--- src/rtl/fetch_queue_unit.sv ---
`default_nettype none
// ============================================================================
// Module   : fetch_queue_unit
// Brief    : Pipelined instruction-fetch front end with PC-tagged FIFO and redirect flush.
// Revision : 1.0
// ============================================================================
module fetch_queue_unit #(
    parameter int                ADDR_W   = 64,
    parameter int                INST_W   = 32,
    parameter int                DEPTH    = 4,
    parameter int                MAX_OUT  = 2,
    parameter logic [ADDR_W-1:0] RESET_PC = '0
) (
    input  logic                         clk,
    input  logic                         reset,
    input  logic                         fetch_enable,
    input  logic                         redirect_valid,
    input  logic [ADDR_W-1:0]            redirect_pc,
    output logic                         icache_req_valid,
    input  logic                         icache_req_ready,
    output logic [ADDR_W-1:0]            icache_req_addr,
    input  logic                         icache_resp_valid,
    input  logic [INST_W-1:0]            icache_resp_data,
    output logic                         out_valid,
    input  logic                         out_ready,
    output logic [INST_W-1:0]            out_inst,
    output logic [ADDR_W-1:0]            out_pc,
    output logic [$clog2(DEPTH+1)-1:0]   queue_count
);

    localparam int c_INC    = INST_W / 8;
    localparam int c_CNT_W  = $clog2(DEPTH + 1);
    localparam int c_PTR_W  = $clog2(DEPTH);
    localparam int c_OUT_W  = $clog2(MAX_OUT + 1);
    localparam int c_TAG_PW = (MAX_OUT > 1) ? $clog2(MAX_OUT) : 1;
    localparam logic [ADDR_W-1:0] c_INC_A      = ADDR_W'(c_INC);
    localparam logic [ADDR_W-1:0] c_ALIGN_MASK = ~ADDR_W'(c_INC - 1);

    logic [ADDR_W-1:0]   r_pc;
    logic [c_OUT_W-1:0]  r_inflight;
    logic [c_OUT_W-1:0]  r_stale;
    logic [c_CNT_W-1:0]  r_count;
    logic [c_PTR_W-1:0]  r_wr_ptr;
    logic [c_PTR_W-1:0]  r_rd_ptr;
    logic [c_TAG_PW-1:0] r_tag_wr;
    logic [c_TAG_PW-1:0] r_tag_rd;
    logic [INST_W-1:0]   r_inst_mem [DEPTH];
    logic [ADDR_W-1:0]   r_pc_mem   [DEPTH];
    logic [ADDR_W-1:0]   r_tag_mem  [MAX_OUT];

    logic [c_OUT_W:0] w_out_sum;
    logic [c_CNT_W:0] w_occ_sum;
    logic             w_fire;
    logic             w_resp_live;
    logic             w_resp_drop;
    logic             w_pop;

    function automatic logic [c_TAG_PW-1:0] f_tag_next(input logic [c_TAG_PW-1:0] p);
        return (p == c_TAG_PW'(MAX_OUT - 1)) ? '0 : p + c_TAG_PW'(1);
    endfunction

    // Stale requests still hold cache credit but no longer reserve FIFO space.
    assign w_out_sum = {1'b0, r_inflight} + {1'b0, r_stale};
    assign w_occ_sum = {1'b0, r_count} + (c_CNT_W + 1)'(r_inflight);

    assign icache_req_valid = fetch_enable & ~redirect_valid
                            & (w_out_sum < (c_OUT_W + 1)'(MAX_OUT))
                            & (w_occ_sum < (c_CNT_W + 1)'(DEPTH));
    assign icache_req_addr  = r_pc;

    assign w_fire      = icache_req_valid & icache_req_ready;
    assign w_resp_live = icache_resp_valid & ~redirect_valid & (r_stale == '0);
    assign w_resp_drop = icache_resp_valid & ~redirect_valid & (r_stale != '0);
    assign w_pop       = out_valid & out_ready & ~redirect_valid;

    assign out_valid   = (r_count != '0);
    assign out_inst    = out_valid ? r_inst_mem[r_rd_ptr] : '0;
    assign out_pc      = out_valid ? r_pc_mem[r_rd_ptr]   : '0;
    assign queue_count = r_count;

    always_ff @(posedge clk) begin
        if (reset) begin
            r_pc       <= RESET_PC;
            r_inflight <= '0;
            r_stale    <= '0;
            r_count    <= '0;
            r_wr_ptr   <= '0;
            r_rd_ptr   <= '0;
            r_tag_wr   <= '0;
            r_tag_rd   <= '0;
        end else if (redirect_valid) begin
            // A response landing this cycle retires one of the requests being orphaned.
            r_pc       <= redirect_pc & c_ALIGN_MASK;
            r_stale    <= r_stale + r_inflight - c_OUT_W'(icache_resp_valid);
            r_inflight <= '0;
            r_count    <= '0;
            r_wr_ptr   <= '0;
            r_rd_ptr   <= '0;
            r_tag_wr   <= '0;
            r_tag_rd   <= '0;
        end else begin
            if (w_fire) begin
                r_pc     <= r_pc + c_INC_A;
                r_tag_wr <= f_tag_next(r_tag_wr);
            end
            if (w_resp_live) begin
                r_tag_rd <= f_tag_next(r_tag_rd);
                r_wr_ptr <= r_wr_ptr + c_PTR_W'(1);
            end
            if (w_resp_drop) begin
                r_stale <= r_stale - c_OUT_W'(1);
            end
            if (w_pop) begin
                r_rd_ptr <= r_rd_ptr + c_PTR_W'(1);
            end
            r_inflight <= r_inflight + c_OUT_W'(w_fire) - c_OUT_W'(w_resp_live);
            r_count    <= r_count + c_CNT_W'(w_resp_live) - c_CNT_W'(w_pop);
        end
    end

    // Storage arrays carry no reset; validity is tracked by the pointers and counts.
    always_ff @(posedge clk) begin
        if (w_fire) begin
            r_tag_mem[r_tag_wr] <= r_pc;
        end
        if (w_resp_live) begin
            r_inst_mem[r_wr_ptr] <= icache_resp_data;
            r_pc_mem[r_wr_ptr]   <= r_tag_mem[r_tag_rd];
        end
    end

    a_no_overflow : assert property (@(posedge clk) disable iff (reset)
        w_resp_live |-> (r_count < c_CNT_W'(DEPTH)));

endmodule
`default_nettype wire

--- config.mk ---
export PLATFORM = ihp-sg13g2
export DESIGN_NAME = fetch_queue_unit
export DESIGN_NICKNAME = d
export VERILOG_FILES = /design/src/rtl/fetch_queue_unit.sv
export SDC_FILE = /design/constraint.sdc
export NUM_CORES = 1
export LEC_CHECK = 0
export BUFFER_PORTS_ARGS = -buffer_cell sg13g2_buf_2
export CORE_MARGIN = 20
export CORE_UTILIZATION = 53
export CTS_CLUSTER_SIZE = 8
export DETAILED_ROUTE_END_ITERATION = 7
export GPL_TIMING_DRIVEN = 1
export PLACE_DENSITY = 0.78
export SETUP_SLACK_MARGIN = 0.05
export SLEW_MARGIN = 30
export SYNTH_ARGS = -nofsm -noshare
export SYNTH_HDL_FRONTEND = slang
export SYNTH_SLANG_ARGS = --single-unit
export TNS_END_PERCENT = 5
--- constraint.sdc ---
create_clock -name clk -period 1.6 [get_ports clk]
set_clock_uncertainty 0.05 [all_clocks]
set_input_delay 0.08 -clock clk [delete_from_list [all_inputs] [get_ports clk]]
set_output_delay 0.08 -clock clk [all_outputs]
set_load 0.05 [all_outputs]
--- ihp-sg13g2_excerpts/config.mk ---
# Some lines of ihp-sg13g2/config.mk
# A value set with ?= is a default, which the design's own settings replace.
export DONT_USE_CELLS += \
sg13g2_lgcp_1 \
sg13g2_sighold \
sg13g2_slgcp_1 \
sg13g2_dfrbp_2
export IO_PLACER_V ?= Metal2
export IO_PLACER_H ?= Metal3
export CORE_MARGIN ?= 17.5
export PLACE_DENSITY ?= 0.65
export MIN_ROUTING_LAYER    ?= Metal2
export MAX_ROUTING_LAYER    ?= Metal5
--- ihp-sg13g2_excerpts/tech.lef ---
# Some lines of ihp-sg13g2/lef/sg13g2_tech.lef
LAYER Metal2
  TYPE ROUTING ;
  DIRECTION VERTICAL ;
  PITCH 0.48 ;
  WIDTH 0.20 ;
END Metal2
LAYER Metal3
  TYPE ROUTING ;
  DIRECTION HORIZONTAL ;
  PITCH 0.42 ;
  WIDTH 0.20 ;
END Metal3
LAYER Metal4
  TYPE ROUTING ;
  DIRECTION VERTICAL ;
  PITCH 0.48 ;
  WIDTH 0.20 ;
END Metal4
LAYER Metal5
  TYPE ROUTING ;
  DIRECTION HORIZONTAL ;
  PITCH 0.42 ;
  WIDTH 0.20 ;
END Metal5
# Some lines of ihp-sg13g2/lef/sg13g2_stdcell.lef
SITE CoreSite
  CLASS CORE ;
  SIZE 0.48 BY 3.78 ;
END CoreSite
--- ihp-sg13g2_excerpts/setRC.tcl ---
# Some lines of ihp-sg13g2/setRC.tcl
# Resistance in kohm and capacitance in pF, per um of wire. Final timing uses extracted values instead.
set_layer_rc -layer Metal2 -resistance 2.53519E-03 -capacitance 1.69121E-04
set_layer_rc -layer Metal3 -resistance 1.54329E-03 -capacitance 1.82832E-04
set_layer_rc -layer Metal4 -resistance 6.31424E-04 -capacitance 1.66454E-04
set_layer_rc -layer Metal5 -resistance 6.84051E-04 -capacitance 8.57431E-05
set_wire_rc -signal -resistance 2.07259E-03 -capacitance 1.73072E-04
set_wire_rc -clock -resistance 2.48603E-03 -capacitance 1.44812E-04
--- ihp-sg13g2_excerpts/cells.lib ---
/* An excerpt, not the whole library; the values are those that the flow read. Cells: for some kinds
   of gate, the type with the most instances after synthesis of run 1. Some cells of the worst setup
   path after synthesis of run 1 are included. Some of that path's arcs have their delay table, in
   full. The other tables are samples, cut to their first index points. Other cells, attributes and
   tables are omitted. */
/* ihp-sg13g2/lib/sg13g2_stdcell_typ_1p20V_25C.lib */
library (sg13g2_stdcell_typ_1p20V_25C) {
  delay_model : table_lookup;
  capacitive_load_unit (1,pf);
  leakage_power_unit : "1pW";
  time_unit : "1ns";
  voltage_unit : "1V";
  input_threshold_pct_fall : 50;
  input_threshold_pct_rise : 50;
  nom_temperature : 25;
  nom_voltage : 1.2;
  output_threshold_pct_fall : 50;
  output_threshold_pct_rise : 50;
  slew_lower_threshold_pct_fall : 20;
  slew_lower_threshold_pct_rise : 20;
  slew_upper_threshold_pct_fall : 80;
  slew_upper_threshold_pct_rise : 80;
  operating_conditions (sg13g2_stdcell_typ_1p20V_25C) {
    process : 1;
    temperature : 25;
    voltage : 1.2;
  }
  lu_table_template (TIMING_DELAY_7x7ds1) {
    variable_1 : input_net_transition;
    variable_2 : total_output_net_capacitance;
  }
  power_lut_template (passive_POWER_7x1ds1) {
    variable_1 : input_transition_time;
  }
  cell (sg13g2_buf_8) {
    area : 23.5872;
    pin (X) {
      direction : "output";
      function : "A";
      timing () {
        related_pin : "A";
        timing_sense : positive_unate;
        timing_type : combinational;
        cell_fall (TIMING_DELAY_7x7ds1) {
          index_1 ("0.0186, 0.0966, 0.174, 0.3294, 0.6408, 1.263, 2.5074");
          index_2 ("0.001, 0.1872, 0.312, 0.5184, 0.864, 1.44, 2.4");
          values ( \
            "0.0630408, 0.128584, 0.164302, 0.222447, 0.319423, 0.480942, 0.749679", \
            "0.100198, 0.166951, 0.202729, 0.260967, 0.357986, 0.519298, 0.787991", \
            "0.124937, 0.193854, 0.229647, 0.287936, 0.384826, 0.546217, 0.814808", \
            "0.160674, 0.234479, 0.270332, 0.328381, 0.425315, 0.58644, 0.855168", \
            "0.209615, 0.292884, 0.329405, 0.386781, 0.483137, 0.643491, 0.912004", \
            "0.270826, 0.368124, 0.405768, 0.465241, 0.5607, 0.720198, 0.98756", \
            "0.347584, 0.465706, 0.509064, 0.569767, 0.666411, 0.82741, 1.09411" \
          );
        }
      }
    }
    pin (A) {
      direction : "input";
      capacitance : 0.00856578;
    }
  }
  cell (sg13g2_dfrbpq_1) {
    area : 48.9888;
    cell_leakage_power : 510.516;
    pin (Q) {
      direction : "output";
      function : "IQ";
    }
    pin (CLK) {
      direction : "input";
      capacitance : 0.00276968;
      internal_power () {
        rise_power (passive_POWER_7x1ds1) {
          index_1 ("0.0186, 0.0966");
          values ( \
            "0.0110468, 0.0106605" \
          );
        }
      }
    }
    pin (D) {
      direction : "input";
      capacitance : 0.00141962;
    }
    pin (RESET_B) {
      direction : "input";
      capacitance : 0.00508666;
    }
    ff (IQ,IQN) {
      clear : "RESET_B'";
      clocked_on : "CLK";
      next_state : "D";
    }
  }
  cell (sg13g2_mux2_1) {
    area : 18.144;
    cell_leakage_power : 246.339;
    pin (X) {
      direction : "output";
      function : "(!S*A0)+(S*A1)";
    }
    pin (A0) {
      direction : "input";
      capacitance : 0.00278055;
    }
    pin (A1) {
      direction : "input";
      capacitance : 0.00288461;
    }
    pin (S) {
      direction : "input";
      capacitance : 0.00505031;
    }
  }
  cell (sg13g2_nand2_1) {
    area : 7.2576;
    cell_leakage_power : 81.2456;
    pin (Y) {
      direction : "output";
      function : "!(A*B)";
    }
    pin (A) {
      direction : "input";
      capacitance : 0.00288593;
    }
    pin (B) {
      direction : "input";
      capacitance : 0.00297812;
    }
  }
  cell (sg13g2_nor3_2) {
    area : 16.3296;
    pin (Y) {
      direction : "output";
      function : "!(A+B+C)";
      timing () {
        related_pin : "A";
        timing_sense : negative_unate;
        timing_type : combinational;
        cell_rise (TIMING_DELAY_7x7ds1) {
          index_1 ("0.0186, 0.0966, 0.174, 0.3294, 0.6408, 1.263, 2.5074");
          index_2 ("0.001, 0.0468, 0.078, 0.1296, 0.216, 0.36, 0.6");
          values ( \
            "0.0698204, 0.274513, 0.411829, 0.638429, 1.01783, 1.65016, 2.70379", \
            "0.0948904, 0.301871, 0.439684, 0.66699, 1.04692, 1.67923, 2.73304", \
            "0.109775, 0.323608, 0.461461, 0.688967, 1.06903, 1.70201, 2.75691", \
            "0.128533, 0.362803, 0.502901, 0.731004, 1.11134, 1.74478, 2.79978", \
            "0.149125, 0.428172, 0.57874, 0.814054, 1.19694, 1.83053, 2.88534", \
            "0.168562, 0.527175, 0.698296, 0.957682, 1.35908, 2.00138, 3.05584", \
            "0.199321, 0.666973, 0.881741, 1.18385, 1.63132, 2.31513, 3.39595" \
          );
        }
      }
    }
    pin (A) {
      direction : "input";
      capacitance : 0.00575969;
    }
    pin (B) {
      direction : "input";
      capacitance : 0.0057518;
    }
    pin (C) {
      direction : "input";
      capacitance : 0.00557185;
    }
  }
  cell (sg13g2_o21ai_1) {
    area : 9.072;
    cell_leakage_power : 126.64;
    pin (Y) {
      direction : "output";
      function : "!((A1+A2)*B1)";
    }
    pin (A1) {
      direction : "input";
      capacitance : 0.00337155;
    }
    pin (A2) {
      direction : "input";
      capacitance : 0.0033406;
    }
    pin (B1) {
      direction : "input";
      capacitance : 0.00320963;
    }
  }
}
Word level (Yosys, flattened, before mapping)
Memories as Yosys holds them, arrays and structs flattened. A register that Yosys moved wholly into a read port is not among the register bits.
Index checks and enable logic that the tools add are counted.
- output and inout bits: 165
- bits in writable memories: 512
- logic and storage cells: 62
- flip-flop bits (word level): 77
- memories kept: 3
- memory list (name ; words ; bits a word ; rd ports ; clocked after memory_dff ; write ports ; RTL line ; source):
    r_pc_mem ; 4 ; 64 ; 1 ; 1 ; 1 ; 48 ; logic [ADDR_W-1:0] r_pc_mem [DEPTH];
    r_inst_mem ; 4 ; 32 ; 1 ; 1 ; 1 ; 47 ; logic [INST_W-1:0] r_inst_mem [DEPTH];
    r_tag_mem ; 2 ; 64 ; 1 ; 1 ; 1 ; 49 ; logic [ADDR_W-1:0] r_tag_mem [MAX_OUT];
- bitwise logic cells: 10
- magnitude comparators: 2
- $add $sub $neg: 14
- multiplexer cells: 18
- reduce and logical (&&, ||, !) cells: 6
- operator list (cell ; number):
    two-way mux 64 bit ; 3
    adder 64 x 3 -> 64 bit, second input constant ; 1
    two-way mux 32 bit ; 1
    two-way mux 2 bit ; 6
    bitwise AND 1 bit ; 9
    two-way mux 1 bit ; 8
    nonzero test 2 bit ; 3
    adder 2 x 1 -> 2 bit, second input constant ; 2
    adder 3 x 2 -> 4 bit ; 1
    less-than comparator 4 x 3 -> 1 bit, second input constant ; 1
    subtractor 2 x 1 -> 2 bit ; 2
    adder 2 x 2 -> 3 bit ; 1
    adder 3 x 1 -> 3 bit ; 1
    less-than comparator 3 x 2 -> 1 bit, second input constant ; 1
    nonzero test 3 bit ; 1
    subtractor 3 x 1 -> 3 bit ; 1
    adder 1 bit, second input constant ; 2
    adder 2 x 1 -> 2 bit ; 1
    adder 2 bit ; 1
    logical NOT 2 bit ; 1
    OR reduction 2 bit ; 1
    subtractor 2 x 1 -> 2 bit, second input constant ; 1
    inverter 1 bit ; 1

Longest topological paths before layout
Gate-level depths: netlist of run 1.
- depth after elaboration: 7
- gate-level depth with buffers: 11
- mapped depth without buffers: 6

Least setup slack after synthesis of run 1
Ideal clock, no wire load.
- kind: reg-to-reg
- start point: register r_pc[21] (netlist: icache_req_addr[21])
- end point: register r_pc[56] (netlist: icache_req_addr[56])
- cell stages (with the launch flop): 11
- arrival: 1.582 ns
- path buffers: 4
- data required time: 1.424 ns
- slack: -0.158 ns
- path through: dfrbpq_1 > buf_8 > nand4_1 > buf_4 > or4_1 > buf_4 > or4_1 > buf_8 > nor3_2 > mux2_1 > a21oi_1
- word-level cells in the longest chain between the ends: 3
- RTL lines (element ; RTL line ; source):
    start: declaration ; 39 ; logic [ADDR_W-1:0] r_pc;
    start signal: assignment ; 93 ; r_pc <= redirect_pc & c_ALIGN_MASK;
    start signal: assignment ; 103 ; r_pc <= r_pc + c_INC_A;
    adder 64 x 3 -> 64 bit ; 103 ;
    two-way mux 64 bit ; 102 ; if (w_fire) begin
    two-way mux 64 bit ; 91 ; end else if (redirect_valid) begin
No other way between the ends. The select of a mux whose other input is x is not followed.
A chain may end at the register's enable or synchronous reset.

Final worst setup path of run 1
- start point: register r_pc[22] (netlist: icache_req_addr[22])
- end point: register r_pc[42] (netlist: icache_req_addr[42])
Same word-level chain as after synthesis.

The excerpt's cells in the synthesized netlist of run 1
- instances and area (cell type ; number ; area (µm²)):
    dfrbpq_1 ; 578 ; 28315.5
    o21ai_1 ; 254 ; 2304.3
    nand2_1 ; 246 ; 1785.4
    mux2_1 ; 241 ; 4372.7
    buf_8 ; 40 ; 943.5
    nor3_2 ; 5 ; 81.6
    types not in the excerpt (34) ; 1095 ; 13332.4
    total ; 2459 ; 51135.5

Cell delays on the worst setup path before layout of run 1
Ideal clock, no wire load.
- kind: reg-to-reg
- launch clock arrival: 0.0000 ns
- arc by arc (cell type ; pins ; edges ; input transition (ns) ; output load (pF) ; arc delay (ns) ; output arrival (ns)):
    dfrbpq_1 ; CLK->Q ; rise->rise ; 0.0000 ; 0.0587 ; 0.3107 ; 0.3107
    buf_8 ; A->X ; rise->rise ; 0.2446 ; 0.0179 ; 0.1415 ; 0.4522
    nand4_1 ; C->Y ; rise->fall ; 0.0333 ; 0.0036 ; 0.1043 ; 0.5566
    buf_4 ; A->X ; fall->fall ; 0.0922 ; 0.0140 ; 0.1069 ; 0.6634
    or4_1 ; B->X ; fall->fall ; 0.0283 ; 0.0036 ; 0.1945 ; 0.8579
    buf_4 ; A->X ; fall->fall ; 0.0450 ; 0.0198 ; 0.0882 ; 0.9462
    or4_1 ; A->X ; fall->fall ; 0.0309 ; 0.0084 ; 0.2193 ; 1.1654
    buf_8 ; A->X ; fall->fall ; 0.0600 ; 0.0375 ; 0.0957 ; 1.2612
    nor3_2 ; A->Y ; fall->rise ; 0.0308 ; 0.0051 ; 0.0921 ; 1.3532
    mux2_1 ; S->X ; rise->fall ; 0.0862 ; 0.0030 ; 0.1735 ; 1.5268
    a21oi_1 ; A1->Y ; fall->rise ; 0.0357 ; 0.0014 ; 0.0550 ; 1.5817
- arrival: 1.5817 ns
- data required time: 1.4237 ns
- slack: -0.1580 ns

==> results of run 1 <==
## cell usage after synthesis, types with 24 or more instances
cell type | instances | area share (%)
mux2_1 | 241 | 8.6
inv_1 | 24 | 0.26
a22oi_1 | 42 | 0.89
nor2b_1 | 85 | 1.5
buf_4 | 65 | 1.8
nand2_1 | 246 | 3.5
buf_2 | 66 | 1.2
nor2_1 | 117 | 1.7
o21ai_1 | 254 | 4.5
buf_1 | 92 | 1.3
nor3_1 | 24 | 0.43
and2_1 | 106 | 1.9
buf_8 | 40 | 1.8
a21oi_1 | 195 | 3.5
dfrbpq_1 | 578 | 55
mux4_1 | 94 | 7.0
## worst max-delay path by stage
stage                                   start             endpoint  slack [ns]
after floorplan            icache_req_addr[9]  icache_req_addr[56]       -0.04
after global placement    icache_req_addr[22]  icache_req_addr[51]       -0.07
after detailed placement  icache_req_addr[22]  icache_req_addr[51]       -0.08
after CTS                 icache_req_addr[19]  icache_req_addr[50]       -0.05
after global routing      icache_req_addr[20]  icache_req_addr[50]       -0.11
final                     icache_req_addr[22]  icache_req_addr[42]       -0.08
## layout by cell type, fill, tap and decap left out, types with 14 or more instances in the layout
master	instances
nor3_1	22
tiehi	578
nand4_1	22
or2_1	14
o21ai_1	254
buf_4	97
dlygate4sd3_1	94
mux4_1	94
nor2b_1	85
dfrbpq_2	31
nand3_1	21
a22oi_1	42
xnor2_1	15
a21oi_1	192
dfrbpq_1	547
nor2_1	113
nand2b_1	18
buf_16	98
buf_1	240
buf_2	267
buf_8	46
inv_1	23
nor4_2	16
and2_1	98
nand2_1	243
mux2_1	241
## critical path, cell delays in order (launching register included)
cell and delay, ns:
dfrbpq_2 0.18, nand4_1 0.17, buf_4 0.13, buf_2 0.08
or2_2 0.17, buf_8 0.09, or4_1 0.28, nor4_2 0.19
o21ai_1 0.12, a21oi_1 0.08
## per-layer routing
| layer | wire [µm] | global-route usage [%] | vias up |
|---|---|---|---|
| Metal2 | 56900 | 27.7 | 9930 |
| Metal4 | 3410 | 0.138 | 4 |
| Metal1 | - | - | 10900 |
| Metal3 | 46800 | 17.3 | 533 |
| Metal5 | 30 | 0 | - |
## state kept, by name, summed over array words and instances (netlist names), named ones only
register         count
icache_req_addr     62
queue_count          3
r_inflight           2
r_inst_mem         128
r_pc_mem           248
r_rd_ptr             2
r_stale              2
r_tag_mem          124
r_tag_rd             1
r_tag_wr             1
r_wr_ptr             2
## kinds of logic (layout without fill, tap and decap cells)
family	count (synthesis)	count (layout)	synth area share, %
other	2	582	0.0284
AOI/OAI and AO/OA	500	500	9.09
buffers and inverters	292	867	6.79
and+or+nand+nor	724	724	12.3
muxes	337	337	15.6
DFF	578	578	55.4
xor gates and xnor gates	26	26	0.738
## timing repair
item	in CTS	in global routing
pin swaps	14	45
endpoints found under the hold margin	191	0
hold buffers	94	0
gates resized for setup	129	77
endpoints found under the setup margin	158	271
setup buffers	3	16
## final cells by class
type	instances	area, µm²
timing repair buffer	744	8190
inverter	25	140
multi-input combinational	1587	19500
sequential	578	28400
fill	4044	30100
clock buffer	98	4450
tie	582	4220
## where the power goes
group	switching, W	internal, W
logic	0.00191	0.00174
registers	0.000554	0.0215
clock network	0.00442	0.00889
## stage by stage
stage | instance area (µm²) | total power [W]
floorplan | 55400 | 0.0245
global placement | 57600 | 0.0254
detailed placement | 57600 | 0.0255
CTS | 64300 | 0.0390
global route | 64800 | 0.0400
finish | 64800 | 0.0390
==> impl_metrics.toml, run 1 <==
[outcome]
outcome = "finished with violations"
violations = "max-fanout violations, negative setup slack"

[critical_path]
crit_type = "reg2reg"
worstPathArrival_ns = 1.83
setup.worst_path.end_class = "register"
reg2reg_to = "icache_req_addr[42]"
worstPathRequired_ns = 1.75
r2r_cells = 9
worstPathMaxFanout = 4
r2r_slack_ns = -0.08
rr_startpoint = "icache_req_addr[22]"
critPathLaunchType = "register"

[sta]
slew_violations = 0
rsz0062_at_grt = "true"
tns_ns = -0.623
setup_ws_ns = -0.0826
finalSetupViolations = 18
hold_ws_ns = 0.0522
max_freq_mhz = 594
relSlewSlack_pct = 84.0
period_minus_slack_ns = 1.68
final-hold-violation-count = 0
finalCritPeriodShare_pct = 105
drv_fanout = 1
tightest_slew_ns = 0.401

[layout]
antenna_cells = 0
syn2layout_area_growth_pct = 26.8
layout-drive-gt1-share_pct = 16.4
fin_util_pct = 68.3
num-nets-final = 3711
stdcell_count = 3614

[yosys]
ys_seq_area_share_pct = 55.4
ys_warn_count = 1
syn-cell-area_mm2 = 0.0511
synth_cell_types = 40
synth_cells = 2459
synth_ff_type = "dfrbpq_1"
avgSynthCellArea_um2 = 20.8
ys_seq_elements = 578

[placement]
hpwl_um = 80200
portBuffers = 261
globalplace.congestion = 0.540
dp_cells = 3403
place_ws_ns = -0.0849

[pwr]
peakVddDrop_mv = 14.2
p_leak_nw = 2410
cellPowerDensity_mw_per_mm2 = 602

[hold_path]
hold_path_end = "icache_req_addr[46]"
hold_depth = 4
worstHoldPathType = "in2reg"
hp-start = "redirect_pc[46]"

[floorplanning]
die_area_mm2 = 0.123
placementRows = 81
core_region_area_mm2 = 0.0949
num_tap_cells = 0
ios = 268
fp.dieW_um = 351
die_h_um = 351
start_util_pct = 53.9

[global_route]
antenna_found_initial = 0
grt_pass1_vias = 22000
grt_max_degree = 17
grt.overflow.total = 0
grt_pass1_wl_um = 160000
grt.total_usage_pct = 11.0

[routing]
ant_nets = 0
drt-vias-per-instance = 5.90
wirelength_um = 107000
drc = 0
wl_per_cell_um = 29.7
drtPass1Iterations = 4
drt_iter0_markers = 1237
vias = 21300

[flow_run]
drv_cap = 0

[cts]
path_clk_slew_ns = 0.03
htree_levels = 4
cts_root_buffer = "buf_16"
clock_latency_ns = 0.33
cts_buffers = 90
cts_buffer_depth = 3
cts.sinks = 578
cts_tree = "done"
(Power assumes the default switching activity.)
==> run 2: changes to the inputs <==
--- a/config.mk
+++ b/config.mk
@@ -12,6 +12,7 @@
 export DETAILED_ROUTE_END_ITERATION = 7
 export GPL_TIMING_DRIVEN = 1
 export PLACE_DENSITY = 0.78
+export RECOVER_POWER = 25
 export SETUP_SLACK_MARGIN = 0.05
 export SLEW_MARGIN = 30
 export SYNTH_ARGS = -nofsm -noshare
==> run 2 against run 1 <==
  * The flow still finishes with violations (max-fanout violations, negative setup slack)
  * Hold slack gained 0.014 ns
  * Non-clock buffer count unchanged
  * Total power barely moved
  * Wire length about the same
  * Sequential cell count stayed put
  * Setup slack improved by 0.016 ns
  * Sequential share of layout area grew 0.14 points
  * Final area is 0.31% lower
  * Clock-buffer cell count unchanged
  * Die area stayed put
  * Critical endpoint unchanged
  * Largest cell class unchanged
  * Largest power group unchanged
==> impl_metrics.toml, run 2 (synthesis gave the netlist of run 1 again) <==
[outcome]
outcome = "finished with violations"
violations = "max-fanout violations, negative setup slack"

[layout]
num-nets-final = 3711
syn2layout_area_growth_pct = 26.4
largestRegisters = "r_pc_mem: 248 flops, r_inst_mem: 128 flops, r_tag_mem: 124 flops"
antenna_cells = 0
layout-drive-gt1-share_pct = 14.2
multi_input_area_mm2 = 0.0195
layout_common_cells = "tiehi (578), dfrbpq_1 (547), buf_1 (315)"
stdcell_area_mm2 = 0.0646
largest_reg_flops = 248
layout_commonest_cell = "tiehi"
top_register = "r_pc_mem"
final.fill_count = 4084
seq_area_mm2 = 0.0284

[global_route]
grt.total_usage_pct = 11.0
antenna_found_initial = 0
grt.overflow.total = 0
grt_pass1_wl_um = 160000
grt_max_degree = 17
grt_pass1_vias = 22000

[placement]
portBuffers = 261
place_ws_ns = -0.0849
hpwl_um = 80200
postPlaceCellArea_mm2 = 0.0576
globalplace.congestion = 0.540

[hold_path]
hp-start = "redirect_pc[63]"
hold_path_end = "icache_req_addr[63]"
hold_depth = 4
worstHoldPathType = "in2reg"

[floorplanning]
start_util_pct = 53.9
core_region_area_mm2 = 0.0949
num_tap_cells = 0
die_area_mm2 = 0.123
die_h_um = 351
fp.dieW_um = 351
ios = 268
placementRows = 81

[sta]
hold_ws_ns = 0.0662
setup_ws_ns = -0.0671
drv_fanout = 1
finalSetupViolations = 13
final-hold-violation-count = 0
period_minus_slack_ns = 1.67
relSlewSlack_pct = 83.1
tightest_slew_ns = 0.423
tns_ns = -0.236
max_freq_mhz = 600
slew_violations = 0
finalCritPeriodShare_pct = 104
rsz0062_at_grt = "true"

[critical_path]
path_cells = "nand4_1 > buf_4 > buf_8 > or3_2 > buf_1 > or4_1 > nor4_2 > o21ai_1 > a21oi_1"
worstPathMaxFanout = 4
r2r_slack_ns = -0.07
reg2reg_to = "icache_req_addr[42]"
r2r_cells = 9
worstPathRequired_ns = 1.75
worstPathArrival_ns = 1.82
critPathLaunchType = "register"
setup.worst_path.end_class = "register"
rr_startpoint = "icache_req_addr[16]"
critPathSlowestCell = "or4_1"
crit_type = "reg2reg"
cpPeakStageDelay_ns = 0.25

[pwr]
power.total_w = 0.0390
cellPowerDensity_mw_per_mm2 = 603
peakVddDrop_mv = 14.2
p_leak_nw = 2410

[flow_run]
drv_cap = 0

[routing]
wirelength_um = 107000
wl_per_cell_um = 29.7
drt_iter0_markers = 1206
drt-vias-per-instance = 5.91
drtPass1Iterations = 5
ant_nets = 0
vias = 21400
drc = 0

[cts]
cts_buffer_depth = 3
cts_tree = "done"
clock_latency_ns = 0.33
cts_root_buffer = "buf_16"
htree_levels = 4
cts_buffers = 90
path_clk_slew_ns = 0.02
cts.sinks = 578
[run 2: changes by cell type in the layout (fill, tap and decap cells not counted)]
| cell | before | now |
|---|---|---|
| buf_2 | 267 | 201 |
| nand2_2 | 3 | 2 |
| and2_2 | 8 | 7 |
| nand2_1 | 243 | 244 |
| buf_4 | 97 | 89 |
| buf_8 | 46 | 45 |
| nor2_2 | 7 | 6 |
| and2_1 | 98 | 99 |
| buf_1 | 240 | 315 |
| nor2_1 | 113 | 114 |
[run 2: cell type report]
type,instances,area share (%)
tie cells,582,6.53
repair buffers,744,12.4
multi-input cells,1587,30.1
clock buffers,98,6.88
flip-flops and latches,578,43.9
inverters,25,0.216
[run 2: report_power, final]
part / switching [W] / internal, W
Sequential: 0.000552 / 0.0215
Clock: 0.00442 / 0.00889
Combinational: 0.00191 / 0.00172
[run 2: stage by stage]
| step | utilization (%) | cells |
|---|---|---|
| after floorplan | - | 3039 |
| after global placement | 60.7 | 3402 |
| after detailed placement | 60.7 | 3403 |
| after CTS | 67.7 | 3598 |
| after global routing | 68.1 | 3614 |
| final | 68.1 | 3614 |
[run 2: worst max path at each step]
stage                   startpoint                  end  slack (ns)  depth (start not counted)
5_1_grt        icache_req_addr[20]  icache_req_addr[50]       -0.11                          8
4_1_cts        icache_req_addr[19]  icache_req_addr[50]       -0.05                          8
3_3_place_gp   icache_req_addr[22]  icache_req_addr[51]       -0.07                          9
6_report       icache_req_addr[16]  icache_req_addr[42]       -0.07                          9
2_1_floorplan   icache_req_addr[9]  icache_req_addr[56]       -0.04                         10
3_5_place_dp   icache_req_addr[22]  icache_req_addr[51]       -0.08                          9
[run 2: critical path: cells and delay by family, from the launching register on]
kind,cells,cell delay (ns)
AO/OA/AOI/OAI,2,0.20
buffers and inverters,3,0.31
flip-flops,1,0.18
AND/OR/NAND/NOR,4,0.80
[run 2: metal layers]
metal	vias to the layer above	GRT usage, %	routed length (µm)
Metal4	6	0.138	3230
Metal1	10800	-	-
Metal2	9997	27.7	57000
Metal5	-	0	43
Metal3	522	17.3	46900
[run 2: repair_timing]
action,in CTS,in global routing
endpoints found under the setup margin,158,271
hold buffers,94,0
pin swaps,14,45
setup buffers,3,16
gates resized for setup,129,77
hold endpoints to repair,191,0
